**config.mk**
```make
export PLATFORM = ihp-sg13g2
export DESIGN_NAME = memristor_pulse_sequencer_flat
export DESIGN_NICKNAME = d
export VERILOG_FILES = /design/src/rtl/memristor_pulse_sequencer_if.sv /design/src/rtl/memristor_pulse_sequencer.sv /design/src/flat_wrapper.sv
export SDC_FILE = /design/constraint.sdc
export NUM_CORES = 1
export LEC_CHECK = 0
export BUFFER_PORTS_ARGS = -buffer_cell sg13g2_buf_4
export CORE_MARGIN = 18
export CORE_UTILIZATION = 47
export DETAILED_ROUTE_END_ITERATION = 12
export HOLD_SLACK_MARGIN = 0.08
export PLACE_DENSITY_LB_ADDON = 0.25
export SLEW_MARGIN = 30
export SYNTH_ARGS = -nofsm -noshare
export SYNTH_HDL_FRONTEND = slang
export SYNTH_SLANG_ARGS = --single-unit
```
**constraint.sdc**
```tcl
create_clock -name wb_clk_i -period 2 [get_ports wb_clk_i]
set_input_delay 0.4 -clock wb_clk_i [delete_from_list [all_inputs] [get_ports wb_clk_i]]
set_output_delay 0.4 -clock wb_clk_i [all_outputs]
set_load 0.05 [all_outputs]
```
**src/rtl/memristor_pulse_sequencer_if.sv**
```systemverilog
// Control/status bundle between the LA register block (master) and the pulse sequencer (slave).
interface memristor_pulse_sequencer_if #(
  parameter int CNT_W = 8
);
  logic             start;
  logic             abort;
  logic [1:0]       cfg_chan;
  logic             cfg_pol;
  logic [CNT_W-1:0] cfg_num;
  logic [CNT_W-1:0] cfg_width;
  logic [CNT_W-1:0] cfg_gap;
  logic [2:0]       sel;
  logic [2:0]       din;
  logic             busy;
  logic             done;
  logic             aborted;
  logic             cfg_err;
  logic [CNT_W-1:0] pulses_done;

  modport master (
    output start, abort, cfg_chan, cfg_pol, cfg_num, cfg_width, cfg_gap,
    input  sel, din, busy, done, aborted, cfg_err, pulses_done
  );

  modport slave (
    input  start, abort, cfg_chan, cfg_pol, cfg_num, cfg_width, cfg_gap,
    output sel, din, busy, done, aborted, cfg_err, pulses_done
  );
endinterface

```
**src/rtl/memristor_pulse_sequencer.sv**
```systemverilog
// Timed write-pulse train generator for the three-channel memristor core; drives the
// core's one-hot select and DIGITALIN lines from a latched configuration.
module memristor_pulse_sequencer #(
  parameter int CNT_W        = 8,
  parameter int SETUP_CYCLES = 2
) (
  input logic                      wb_clk_i,
  input logic                      wb_rst_n,
  memristor_pulse_sequencer_if.slave bus
);

  localparam int SW = $clog2(SETUP_CYCLES + 1);
  localparam int CW = (CNT_W > SW) ? CNT_W : SW;
  localparam logic [CW-1:0] SETUP_LOAD = CW'(SETUP_CYCLES - 1);

  typedef enum logic [2:0] {IDLE, SETUP, PULSE, GAP, HOLD} state_t;

  state_t           state, state_nxt;
  logic [CW-1:0]    cnt, cnt_nxt;
  logic [1:0]       chan, chan_nxt;
  logic             pol, pol_nxt;
  logic [CNT_W-1:0] num, num_nxt;
  logic [CNT_W-1:0] width, width_nxt;
  logic [CNT_W-1:0] gap, gap_nxt;
  logic [CNT_W-1:0] pulses, pulses_nxt;
  logic [2:0]       sel_nxt, din_nxt, onehot;
  logic             done_nxt, aborted_nxt, cfg_err_nxt, busy_nxt, cfg_ok;

  // Down-counter reload for a phase of max(v,1) cycles.
  function automatic logic [CW-1:0] load_of(input logic [CNT_W-1:0] v);
    return (v == '0) ? '0 : (CW'(v) - CW'(1));
  endfunction

  always_comb begin
    state_nxt   = state;
    cnt_nxt     = cnt;
    chan_nxt    = chan;
    pol_nxt     = pol;
    num_nxt     = num;
    width_nxt   = width;
    gap_nxt     = gap;
    pulses_nxt  = pulses;
    done_nxt    = 1'b0;
    aborted_nxt = 1'b0;
    cfg_err_nxt = 1'b0;
    cfg_ok      = (bus.cfg_chan != 2'd3) && (bus.cfg_num != '0);

    case (state)
      IDLE: begin
        if (bus.start) begin
          if (cfg_ok) begin
            chan_nxt   = bus.cfg_chan;
            pol_nxt    = bus.cfg_pol;
            num_nxt    = bus.cfg_num;
            width_nxt  = bus.cfg_width;
            gap_nxt    = bus.cfg_gap;
            pulses_nxt = '0;
            cnt_nxt    = SETUP_LOAD;
            state_nxt  = SETUP;
          end else begin
            cfg_err_nxt = 1'b1;
          end
        end
      end
      SETUP: begin
        if (cnt == '0) begin
          cnt_nxt   = load_of(width);
          state_nxt = PULSE;
        end else begin
          cnt_nxt = cnt - CW'(1);
        end
      end
      PULSE: begin
        // Compare before incrementing so a full-scale pulse count never wraps.
        if (cnt == '0) begin
          pulses_nxt = pulses + CNT_W'(1);
          if ((pulses + CNT_W'(1)) == num) begin
            cnt_nxt   = SETUP_LOAD;
            state_nxt = HOLD;
          end else begin
            cnt_nxt   = load_of(gap);
            state_nxt = GAP;
          end
        end else begin
          cnt_nxt = cnt - CW'(1);
        end
      end
      GAP: begin
        if (cnt == '0) begin
          cnt_nxt   = load_of(width);
          state_nxt = PULSE;
        end else begin
          cnt_nxt = cnt - CW'(1);
        end
      end
      HOLD: begin
        if (cnt == '0) begin
          cnt_nxt   = '0;
          done_nxt  = 1'b1;
          state_nxt = IDLE;
        end else begin
          cnt_nxt = cnt - CW'(1);
        end
      end
      default: state_nxt = IDLE;
    endcase

    if (bus.abort && (state != IDLE)) begin
      state_nxt   = IDLE;
      cnt_nxt     = '0;
      pulses_nxt  = pulses;
      done_nxt    = 1'b1;
      aborted_nxt = 1'b1;
    end

    // Outputs are decoded from the next state so they come straight out of flops.
    onehot   = 3'b001 << chan_nxt;
    sel_nxt  = 3'b000;
    din_nxt  = 3'b000;
    busy_nxt = (state_nxt != IDLE);
    case (state_nxt)
      SETUP, GAP, HOLD: begin
        sel_nxt = onehot;
        din_nxt = pol_nxt ? onehot : 3'b000;
      end
      PULSE: begin
        sel_nxt = onehot;
        din_nxt = pol_nxt ? 3'b000 : onehot;
      end
      default: begin
        sel_nxt = 3'b000;
        din_nxt = 3'b000;
      end
    endcase
  end

  always_ff @(posedge wb_clk_i or negedge wb_rst_n) begin
    if (!wb_rst_n) begin
      state       <= IDLE;
      cnt         <= '0;
      chan        <= '0;
      pol         <= 1'b0;
      num         <= '0;
      width       <= '0;
      gap         <= '0;
      pulses      <= '0;
      bus.sel     <= '0;
      bus.din     <= '0;
      bus.busy    <= 1'b0;
      bus.done    <= 1'b0;
      bus.aborted <= 1'b0;
      bus.cfg_err <= 1'b0;
    end else begin
      state       <= state_nxt;
      cnt         <= cnt_nxt;
      chan        <= chan_nxt;
      pol         <= pol_nxt;
      num         <= num_nxt;
      width       <= width_nxt;
      gap         <= gap_nxt;
      pulses      <= pulses_nxt;
      bus.sel     <= sel_nxt;
      bus.din     <= din_nxt;
      bus.busy    <= busy_nxt;
      bus.done    <= done_nxt;
      bus.aborted <= aborted_nxt;
      bus.cfg_err <= cfg_err_nxt;
    end
  end

  assign bus.pulses_done = pulses;

endmodule
```
**src/flat_wrapper.sv**
```systemverilog
// flat-port wrapper written by rule: the top's interface ports become plain ports
module memristor_pulse_sequencer_flat 
#(
  parameter int CNT_W        = 8,
  parameter int SETUP_CYCLES = 2
)
  (wb_clk_i, wb_rst_n, bus_start, bus_abort, bus_cfg_chan, bus_cfg_pol, bus_cfg_num, bus_cfg_width, bus_cfg_gap, bus_sel, bus_din, bus_busy, bus_done, bus_aborted, bus_cfg_err, bus_pulses_done);
  memristor_pulse_sequencer_if #(.CNT_W(CNT_W)) bus_i ();
  input logic wb_clk_i;
  input logic wb_rst_n;
  input wire logic [$bits(bus_i.start)-1:0] bus_start;
  input wire logic [$bits(bus_i.abort)-1:0] bus_abort;
  input wire logic [$bits(bus_i.cfg_chan)-1:0] bus_cfg_chan;
  input wire logic [$bits(bus_i.cfg_pol)-1:0] bus_cfg_pol;
  input wire logic [$bits(bus_i.cfg_num)-1:0] bus_cfg_num;
  input wire logic [$bits(bus_i.cfg_width)-1:0] bus_cfg_width;
  input wire logic [$bits(bus_i.cfg_gap)-1:0] bus_cfg_gap;
  output wire logic [$bits(bus_i.sel)-1:0] bus_sel;
  output wire logic [$bits(bus_i.din)-1:0] bus_din;
  output wire logic [$bits(bus_i.busy)-1:0] bus_busy;
  output wire logic [$bits(bus_i.done)-1:0] bus_done;
  output wire logic [$bits(bus_i.aborted)-1:0] bus_aborted;
  output wire logic [$bits(bus_i.cfg_err)-1:0] bus_cfg_err;
  output wire logic [$bits(bus_i.pulses_done)-1:0] bus_pulses_done;
  assign bus_i.start = bus_start;
  assign bus_i.abort = bus_abort;
  assign bus_i.cfg_chan = bus_cfg_chan;
  assign bus_i.cfg_pol = bus_cfg_pol;
  assign bus_i.cfg_num = bus_cfg_num;
  assign bus_i.cfg_width = bus_cfg_width;
  assign bus_i.cfg_gap = bus_cfg_gap;
  assign bus_sel = bus_i.sel;
  assign bus_din = bus_i.din;
  assign bus_busy = bus_i.busy;
  assign bus_done = bus_i.done;
  assign bus_aborted = bus_i.aborted;
  assign bus_cfg_err = bus_i.cfg_err;
  assign bus_pulses_done = bus_i.pulses_done;
  memristor_pulse_sequencer #(.CNT_W(CNT_W), .SETUP_CYCLES(SETUP_CYCLES)) u_core (.wb_clk_i(wb_clk_i), .wb_rst_n(wb_rst_n), .bus(bus_i));
endmodule
```
==> results of run 1 <==
through the flow:
step                utilization (%)  total power [mW]  cells  area [um2]
floorplan                         -              3.43    335        5790
global placement               53.9              3.79    397        6530
detailed placement             53.9              3.83    397        6530
CTS                            55.0              4.22    406        6660
global route                   55.0              4.45    406        6660
finish                         55.0              4.21    406        6660
flip-flops by register name, summed over array words and instances (netlist names):
name,flops
u_core.bus.aborted,1
u_core.bus.busy,1
u_core.bus.cfg_err,1
u_core.bus.din,3
u_core.bus.done,1
u_core.bus.pulses_done,8
u_core.bus.sel,3
u_core.chan,2
u_core.cnt,8
u_core.gap,8
u_core.num,8
u_core.pol,1
u_core.state,3
u_core.width,8
worst max-delay path, stage by stage (launching register included):
cell and delay [ns]:
sg13g2_dfrbpq_1 0.26, sg13g2_and4_1 0.29, sg13g2_xnor2_1 0.10, sg13g2_a221oi_1 0.25, sg13g2_or4_1 0.25, sg13g2_nand4_1 0.18, sg13g2_a221oi_1 0.17
power by group:
group,switching (mW),internal (mW)
combinational,0.786,0.664
clock,0.224,0.166
sequential,0.252,2.11
synthesized netlist by cell type (3+ instances only):
cell type / n
sg13g2_a22oi_1: 6
sg13g2_nor3_1: 7
sg13g2_nor4_1: 6
sg13g2_xnor2_1: 7
sg13g2_nor2_1: 15
sg13g2_nand2_1: 24
sg13g2_xor2_1: 6
sg13g2_a21o_1: 5
sg13g2_buf_4: 4
sg13g2_or3_1: 3
sg13g2_mux2_1: 23
sg13g2_and2_1: 8
sg13g2_nand4_1: 10
sg13g2_or2_1: 6
sg13g2_buf_2: 3
sg13g2_nand2b_1: 8
sg13g2_inv_1: 22
sg13g2_a221oi_1: 23
sg13g2_nor3_2: 6
sg13g2_a21oi_1: 12
sg13g2_dfrbpq_1: 56
sg13g2_nor2_2: 3
sg13g2_o21ai_1: 31
sg13g2_buf_1: 5
sg13g2_nor2b_1: 7
sg13g2_or4_1: 7
sg13g2_nand3_1: 10
logic make-up after synthesis:
logic type,Yosys count
AND/OR/NAND/NOR,129
flip-flops,56
AO/OA/AOI/OAI,78
multiplexers,23
XOR/XNOR,13
buffers and inverters,36
layer usage:
metal	vias to the layer above	global-route usage (%)
Metal4	0	0
Metal2	1270	17.2
Metal3	64	11.7
Metal5	-	0
Metal1	1416	-
layout make-up:
class,count,share of cell area (%)
clock buffer,9,1.96
inverter,22,1.80
multi-input combinational,243,41.4
sequential,56,41.2
timing repair buffer,76,13.6
how the worst min path moves through the flow:
stage,start,to,slack [ns],cells past startpoint
after CTS,bus_cfg_gap[0],u_core.gap[0],0.31,3
after global routing,bus_cfg_gap[0],u_core.gap[0],0.30,3
after floorplan,u_core.chan[1],u_core.bus.sel[2],0.29,2
final,bus_cfg_gap[0],u_core.gap[0],0.32,3
after detailed placement,u_core.chan[1],u_core.bus.sel[2],0.32,2
after global placement,u_core.chan[1],u_core.bus.sel[2],0.31,2
==> metrics, run 1 <==
drt first-iter violations=131; first-pass GRT wire length=17,500 um; final period utilization=83.0%; proportion of layout cells with a drive suffix above 1=18.2%; Post-CTS Repair Setup Buffers=0; post-synthesis mux area share=7.21%; I/O Pins=slightly below 50; end of the worst register-to-register path=u_core.cnt[4]; nature of the critical path endpoint=register; clock sink count=56; power per standard cell area=632 nW/um2; Detailed Place HPWL=8440 um; fraction of the mapped netlist area in compound gates=15.0%; Area growth, synth to finish=15.0%; clock tree root buffer cell=sg13g2_buf_4; starting density of the core=47.9%; final setup TNS=0 ns; area of the multi-input gates=approximately 2800 um2; well-tap cell count=0; number of warnings issued by yosys=1; origin of the worst setup path=u_core.bus.pulses_done[2]; final hold viol count=0; area of the core=12,100 um2; Min Hold Slack=0.321 ns; hold bufs inserted after CTS=0; routed length on Metal2=about 5400 um; post-route ant nets=0; post-synthesis average cell area=~17 um2; Worst Setup Path Type=reg -> reg; simple-gate portion of the synthesized area=22.2%; total length of routed Metal3 wires=4920 um; number of pins exceeding their max-slew limit in the final report=0; worst-margin pin slew=roughly 0.34 ns; grt ovf=0; leading cell type in the layout, fill and taps excluded=sg13g2_buf_4; total nets after synthesis=366; R2R Path Start=u_core.bus.pulses_done[2]; worst slack after detailed placement=0.263 ns; number of fill cells in the layout=654; Routed Metal4 length=330 um; top flip-flop cell by instance count after synthesis=sg13g2_dfrbpq_1; Synth area leaders=sg13g2_dfrbpq_1 (47%), sg13g2_mux2_1 (7.2%), sg13g2_a221oi_1 (5.8%); Min Clock Period, post-route=1.66 ns; unrepaired setup endpoints after global routing=false; count of mapped cells out of synthesis=335; source-to-sink clock delay at the later pin of the worst-skew pair=0.24 ns; worst clock skew=0.00720 ns; post-route DRC violation count=0; total number of nets in the final design=439; R2R cell count=6; largest net degree at the start of global routing=9; fmax=0.602 GHz; Synth top area share=47.4%; class of the tightest hold or removal check=in -> reg; xor/xnor share of the synthesized area=3.26%; CP Launch Type=register; critical path data required time=2.09 ns; average via count per standard cell=6.77; run status=finished, final reports clean; total routing resource utilization after global routing=7.06%; top routing layer in use=Metal4; leakage power summed over all cells=381 nW; die width=147 um; Via Count=around 2,800; die area=21,600 um2; Total Routed Length=10,700 um; number of detailed-routing iterations run before antenna repair=4; number of buffer cells added on primary ports=48; number of CTS-inserted buffers=9; Worst slew margin=between 80% and 90%; highest net fanout along the worst path=8; setup ws final=~0.34 ns; Resize count post-CTS=0; Die H=147 um; endpoint of the worst setup timing path=u_core.cnt[4]; VDD IR max=slightly below 10 mV; setup-violating endpoint count in the final report=0; number of antenna cells inserted=0; footprint of the flip-flops and latches=2740 um2; WP data arrival=1.75 ns; register-to-register setup slack=approximately 0.34 ns; most used cells in the layout excluding fill and tap cells=sg13g2_buf_4 (57), sg13g2_dfrbpq_1 (56), sg13g2_o21ai_1 (31); CTS tree=done; largest family of logic cells by synthesized area=simple AND/OR/NAND/NOR gates; via count of the first global-routing pass=2,840; distinct cell type count after synthesis=35; antenna violations before repair=0; number of synthesized register bits=56; library cell with the largest summed area after synthesis=sg13g2_dfrbpq_1; maximum number of buffers from clock root to sink=2; register area share after synthesis=47.4%; pins over their fanout limit=0; gpl congestion=0.492; clock-pin transition on the worst setup and hold timing paths=0.05 ns; Syn Std Cell Area=between 5000 and 6000 um2; max-cap viol count=0; CTS H-tree lvls=3; WL per Instance=around 26 um; standard-cell row count=29
Note: power is estimated with default switching activity, not from simulation.
==> inputs of run 2 (changes only) <==
Clock period 2 ns to 1.42 ns, I/O delays scaled along.
==> run 2 against run 1 <==
Wire length increased by 8.8%. Final cell count increased by 15%. First-iteration DRC count increased by 67%. Critical path depth increased by 2. Clock power increased by 62%. Sequential power increased by 40%. Worst hold slack got worse by 0.12 ns. Worst setup slack got worse by 0.32 ns. Clock skew decreased by 0.00072 ns. Highest routed layer unchanged.
==> metrics, run 2 (synthesis results as in run 1) <==
maximum number of buffers from clock root to sink=2 (unchanged); area of the core=12,100 um2 (unchanged); Detailed Place HPWL=9120 um (was 8440 um); Min Hold Slack=0.200 ns (was 0.321 ns); VDD IR max=7.20 mV (was 9.71 mV); class of the tightest hold or removal check=in -> reg (unchanged); antenna violations before repair=0 (unchanged); gpl congestion=0.474 (was 0.492); starting density of the core=47.9% (unchanged); Min Clock Period, post-route=1.40 ns (was 1.66 ns); total chip power=6.33 mW (was 4.21 mW); fmax=0.715 GHz (was 0.602 GHz); number of fill cells in the layout=642 (was 654); average via count per standard cell=6.10 (was 6.77); max-cap viol count=0 (unchanged); number of detailed-routing iterations run before antenna repair=4 (unchanged); number of antenna cells inserted=0 (unchanged); grt ovf=0 (unchanged); final hold viol count=0 (unchanged); worst-margin pin slew=0.293 ns (was 0.338 ns); Total Routed Length=11,600 um (was 10,700 um); area after detailed placement=6910 um2 (was 6530 um2); post-route DRC violation count=0 (unchanged); total instance count after detailed placement=441 (was 397); Worst Setup Path Type=reg -> reg (unchanged); drt first-iter violations=219 (was 131); WP data arrival=1.51 ns (was 1.75 ns); slowest cell on the critical path=sg13g2_and4_2 (was sg13g2_and4_1); worst clock skew=0.00648 ns (was 0.00720 ns); first-pass GRT wire length=18,500 um (was 17,500 um); Bufs and invs on worst path=2 (was 0); die width=147 um (unchanged); Top Family by Delay on Critical Path=simple AND/OR/NAND/NOR gates (unchanged); CTS H-tree lvls=3 (unchanged); worst slack after detailed placement=-0.102 ns (was 0.263 ns); clock tree root buffer cell=sg13g2_buf_4 (unchanged); number of pins exceeding their max-slew limit in the final report=0 (unchanged); share of the core filled with cells in the final layout=60.0% (was 55.0%); non-filler cells in the finished layout=467 (was 406); largest net degree at the start of global routing=9 (unchanged); Die H=147 um (unchanged); Area growth, synth to finish=25.4% (was 15.0%); setup-violating endpoint count in the final report=0 (unchanged); via count of the first global-routing pass=2,919 (was 2,840); hold bufs inserted after CTS=0 (unchanged); post-route ant nets=0 (unchanged); run status=finished, final reports clean (unchanged); number of CTS-inserted buffers=9 (unchanged); cell breakdown of the critical path=and4_2 -> and4_2 -> nor3_2 -> buf_1 -> nor3_2 -> a221oi_1 -> buf_2 -> a22oi_1 (was and4_1 -> xnor2_1 -> a221oi_1 -> or4_1 -> nand4_1 -> a221oi_1); WL per Instance=24.8 um (was 26.2 um); die area=21,600 um2 (unchanged); nature of the critical path endpoint=register (unchanged); pins over their fanout limit=0 (unchanged); CTS tree=done (unchanged); most used cells in the layout excluding fill and tap cells=sg13g2_buf_4 (62), sg13g2_buf_1 (62), sg13g2_dfrbpq_1 (46) (was sg13g2_buf_4 (57), sg13g2_dfrbpq_1 (56), sg13g2_o21ai_1 (31)); Worst slew margin=88.3% (was 86.5%); setup ws final=0.0205 ns (was 0.339 ns); clock sink count=56 (unchanged); final setup TNS=0 ns (unchanged); unrepaired setup endpoints after global routing=true (was false); clock-pin transition on the worst setup and hold timing paths=0.05 ns (about the same); standard-cell row count=29 (unchanged); power per standard cell area=871 nW/um2 (was 632 nW/um2); critical path's largest stage delay=0.24 ns (was 0.29 ns); source-to-sink clock delay at the later pin of the worst-skew pair=0.24 ns (about the same); well-tap cell count=0 (unchanged); critical path data required time=1.53 ns (was 2.09 ns); CP Launch Type=register (unchanged); I/O Pins=49 (unchanged); final period utilization=98.6% (was 83.0%); total routing resource utilization after global routing=7.48% (was 7.06%); Design Area, Final=7260 um2 (was 6660 um2); Via Count=2,849 (was 2,750); total number of nets in the final design=493 (was 439); number of buffer cells added on primary ports=48 (unchanged); leakage power summed over all cells=346 nW (was 381 nW); proportion of layout cells with a drive suffix above 1=24.2% (was 18.2%); highest net fanout along the worst path=5 (was 8)
==> run 2: worst min-delay path: stages <==
cell	delay [ns]
sg13g2_buf_4	0.06
sg13g2_nand2_1	0.03
sg13g2_o21ai_1	0.04
==> run 2: path summary, 6_finish.rpt <==
| check | end | cells past startpoint | start | slack (ns) |
|---|---|---|---|---|
| min | u_core.width[7] | 3 | bus_cfg_width[7] | 0.20 |
| max reg2reg | u_core.bus.sel[2] | 8 | u_core.bus.pulses_done[3] | 0.02 |
| max | u_core.bus.sel[2] | 8 | u_core.bus.pulses_done[3] | 0.02 |
| max in group asynchronous | u_core.gap[4] | 3 | wb_rst_n | 0.76 |
| min reg2reg | u_core.width[7] | 2 | u_core.width[7] | 0.33 |
| min in group asynchronous | u_core.num[4] | 1 | wb_rst_n | 0.26 |
==> run 2: area by class of cell <==
cell class / instances / area, um2 / area share (%)
repair buffers: 130 / 1430 / 19.6
clock buffers: 16 / 181 / 2.50
multi-input cells: 243 / 2770 / 38.2
flip-flops and latches: 56 / 2760 / 38.0
inverters: 22 / 120 / 1.65
==> run 2: what timing repair did <==
action                                  in CTS  in global routing
endpoints found under the setup margin      11                 22
pin swaps                                    8                 19
setup buffers                                1                  9
gates resized for setup                      1                 15
hold endpoints to repair                     0                  0
==> run 2: metal layers <==
metal	GRT usage (%)	vias to the layer above	wire length, um
Metal1	-	1537	-
Metal2	19.7	1246	6500
Metal3	11.2	66	4760
Metal4	0	0	332
Metal5	0	-	0
==> run 2: power by group <==
part | total, mW | switching [mW] | internal (mW)
Combinational | 2.38 | 1.22 | 1.16
Sequential | 3.32 | 0.335 | 2.98
Clock | 0.634 | 0.344 | 0.289
==> inputs of run 3 (changes only) <==
Settings changed: ABC_AREA set to 1, BUFFER_PORTS_ARGS -buffer_cell sg13g2_buf_4 to -buffer_cell sg13g2_buf_2.
==> run 3 against run 2 <==
The flow now finishes with violations (setup timing). Global-route usage is 0.36 points higher. Largest cell class is now registers. Die area fell by 5.4%. Critical endpoint is now u_core.bus.sel[1]. Utilization up 1.0 points.
==> metrics, run 3 <==
run status=finished, violations left (was finished, final reports clean); violations in the final reports=setup timing; fmax=0.635 GHz (was 0.715 GHz); total instance count after detailed placement=482 (was 441); via count of the first global-routing pass=2,856 (was 2,919); final period utilization=111% (was 98.6%); source-to-sink clock delay at the later pin of the worst-skew pair=0.24 ns (about the same); total nets after synthesis=378 (was 366); nature of the critical path endpoint=register (unchanged); Syn Std Cell Area=5380 um2 (was 5790 um2); max-cap viol count=0 (unchanged); number of CTS-inserted buffers=9 (unchanged); antenna violations before repair=0 (unchanged); most used cells in the layout excluding fill and tap cells=sg13g2_buf_1 (91), sg13g2_buf_2 (57), sg13g2_nand2_1 (55) (was sg13g2_buf_4 (62), sg13g2_buf_1 (62), sg13g2_dfrbpq_1 (46)); highest net fanout along the worst path=5 (unchanged); critical path's largest stage delay=0.21 ns (was 0.24 ns); number of synthesized register bits=56 (unchanged); number of pins exceeding their max-slew limit in the final report=0 (unchanged); worst-margin pin slew=0.272 ns (was 0.293 ns); starting density of the core=47.7% (was 47.9%); gpl congestion=0.513 (was 0.474); Min Clock Period, post-route=1.57 ns (was 1.40 ns); CTS tree=done (unchanged); Detailed Place HPWL=8880 um (was 9120 um); origin of the worst setup path=u_core.bus.pulses_done[1] (was u_core.bus.pulses_done[3]); number of detailed-routing iterations run before antenna repair=4 (unchanged); leakage power summed over all cells=308 nW (was 346 nW); critical path data required time=1.54 ns (was 1.53 ns); class of the tightest hold or removal check=in -> reg (unchanged); R2R cell count=19 (was 8); R2R Path Start=u_core.bus.pulses_done[1] (was u_core.bus.pulses_done[3]); setup ws final=-0.154 ns (was 0.0205 ns); area of the core=11,300 um2 (was 12,100 um2); CP Launch Type=register (unchanged); unrepaired setup endpoints after global routing=true (unchanged); setup-violating endpoint count in the final report=16 (was 0); cell with the most instances after synthesis=sg13g2_nand2_1 (was sg13g2_dfrbpq_1); clock tree root buffer cell=sg13g2_buf_4 (unchanged); cell breakdown of the critical path=buf_8 -> nand2_2 -> buf_1 -> nand2_2 -> nand2_2 -> nand3_1 -> nor2_2 -> nand2_2 -> nor2_2 -> nand2_2 -> nor2_2 -> nand2_2 -> nand2_2 -> nand2_2 -> nand2_2 -> inv_2 -> nor2_2 -> buf_1 -> a21oi_2 (was and4_2 -> and4_2 -> nor3_2 -> buf_1 -> nor3_2 -> a221oi_1 -> buf_2 -> a22oi_1); library cell with the largest summed area after synthesis=sg13g2_dfrbpq_1 (unchanged); total number of nets in the final design=532 (was 493); standard-cell row count=28 (was 29); total chip power=6.37 mW (was 6.33 mW); total length of routed Metal3 wires=4500 um (was 4760 um); I/O Pins=49 (unchanged); drt first-iter violations=182 (was 219); Min Hold Slack=0.233 ns (was 0.200 ns); power per standard cell area=925 nW/um2 (was 871 nW/um2); number of antenna cells inserted=0 (unchanged); Area growth, synth to finish=28.0% (was 25.4%); synth cell count leaders=sg13g2_nand2_1 (68), sg13g2_dfrbpq_1 (56), sg13g2_inv_1 (42) (was sg13g2_dfrbpq_1 (56), sg13g2_o21ai_1 (31), sg13g2_nand2_1 (24)); register-to-register setup slack=-0.15 ns (was 0.02 ns); number of buffer cells added on primary ports=48 (unchanged); WP data arrival=1.70 ns (was 1.51 ns); slowest cell on the critical path=sg13g2_dfrbpq_2 (was sg13g2_and4_2); clock sink count=56 (unchanged); routed length on Metal2=6210 um (was 6500 um); share of the core filled with cells in the final layout=61.1% (was 60.0%); distinct cell type count after synthesis=25 (was 35); CTS H-tree lvls=3 (unchanged); hold bufs inserted after CTS=0 (unchanged); number of warnings issued by yosys=1 (unchanged); final hold viol count=0 (unchanged); post-route ant nets=0 (unchanged); Total Routed Length=11,100 um (was 11,600 um); first-pass GRT wire length=17,900 um (was 18,500 um); die area=20,400 um2 (was 21,600 um2); Die H=143 um (was 147 um); Routed Metal4 length=358 um (was 332 um); end of the worst register-to-register path=u_core.bus.sel[1] (was u_core.bus.sel[2]); count of mapped cells out of synthesis=347 (was 335); Synth area leaders=sg13g2_dfrbpq_1 (51%), sg13g2_nand2_1 (9.2%), sg13g2_mux2_1 (5.4%) (was sg13g2_dfrbpq_1 (47%), sg13g2_mux2_1 (7.2%), sg13g2_a221oi_1 (5.8%)); die width=143 um (was 147 um); VDD IR max=10.3 mV (was 7.20 mV); most used cell, CP=sg13g2_nand2_2; grt ovf=0 (unchanged); non-filler cells in the finished layout=506 (was 467); worst clock skew=0.00626 ns (was 0.00648 ns); total routing resource utilization after global routing=7.84% (was 7.48%); WL per Instance=21.9 um (was 24.8 um); largest net degree at the start of global routing=9 (unchanged); pins over their fanout limit=0 (unchanged); final setup TNS=-1.74 ns (was 0 ns); Worst Setup Path Type=reg -> reg (unchanged); Worst slew margin=89.2% (was 88.3%); well-tap cell count=0 (unchanged); Via Count=2,735 (was 2,849); top flip-flop cell by instance count after synthesis=sg13g2_dfrbpq_1 (unchanged); proportion of layout cells with a drive suffix above 1=25.5% (was 24.2%); register area share after synthesis=51.0% (was 47.4%); maximum number of buffers from clock root to sink=2 (unchanged); endpoint of the worst setup timing path=u_core.bus.sel[1] (was u_core.bus.sel[2]); leading cell type in the layout, fill and taps excluded=sg13g2_buf_1; Synth top area share=51.0% (was 47.4%); average via count per standard cell=5.41 (was 6.10); post-synthesis average cell area=15.5 um2 (was 17.3 um2); post-route DRC violation count=0 (unchanged); clock-pin transition on the worst setup and hold timing paths=0.05 ns (about the same)
## run 3: cell families after synthesis
logic type	count (synthesis)	share of synthesized area (%)
buffers and inverters	50	5.33
and+or+nand+nor	160	25.5
muxes	16	5.40
AOI/OAI and AO/OA	51	8.94
xor gates and xnor gates	14	3.78
DFF	56	51.0
## run 3: cell type report
| cell class | instances | area (um2) |
|---|---|---|
| Multi-Input combinational cell | 241 | 2430 |
| Clock buffer | 16 | 181 |
| Fill cell | 629 | 4390 |
| Sequential cell | 56 | 2750 |
| Timing Repair Buffer | 148 | 1270 |
| Inverter | 45 | 250 |
## run 3: worst max-delay path: cells and delay by family (launching register included)
family	cells	cell delay [ns]
buffers and inverters	4	0.30
AOI/OAI and AO/OA	1	0.06
and+or+nand+nor	14	0.90
DFF	1	0.21
## run 3: per-layer routing
metal	part of all wire, %	vias up	global-route usage (%)
Metal2	56	1186	21.0
Metal3	41	64	11.5
Metal4	3.2	0	0
Metal5	0	-	0
Metal1	-	1485	-
## run 3: power by group
group,switching [mW],internal (mW)
registers,0.222,2.96
clock network,0.349,0.289
logic,1.47,1.08
total,2.04,4.33
## run 3: stage by stage
step                      instance area [um2]  setup WS [ns]
after floorplan                          5380         -0.191
final                                    6890         -0.154
after CTS                                6800         -0.192
after global routing                     6890         -0.301
after detailed placement                 6530         -0.223
after global placement                   6530         -0.194
## run 3: worst min path at each step
stage	from	end	slack (ns)	cells after the start
2_1_floorplan	u_core.cnt[2]	u_core.cnt[2]	0.27	2
3_3_place_gp	u_core.cnt[2]	u_core.cnt[2]	0.29	2
3_5_place_dp	u_core.cnt[2]	u_core.cnt[2]	0.29	2
4_1_cts	bus_cfg_width[3]	u_core.width[3]	0.22	2
5_1_grt	bus_cfg_width[4]	u_core.width[4]	0.21	2
6_report	bus_cfg_width[5]	u_core.width[5]	0.23	3
## run 3: repair_timing
action	4_1_cts	5_1_grt
setup endpoints to repair	16	26
pin swaps	6	7
gates cloned	0	0
setup buffers	5	3
gates resized for setup	9	17
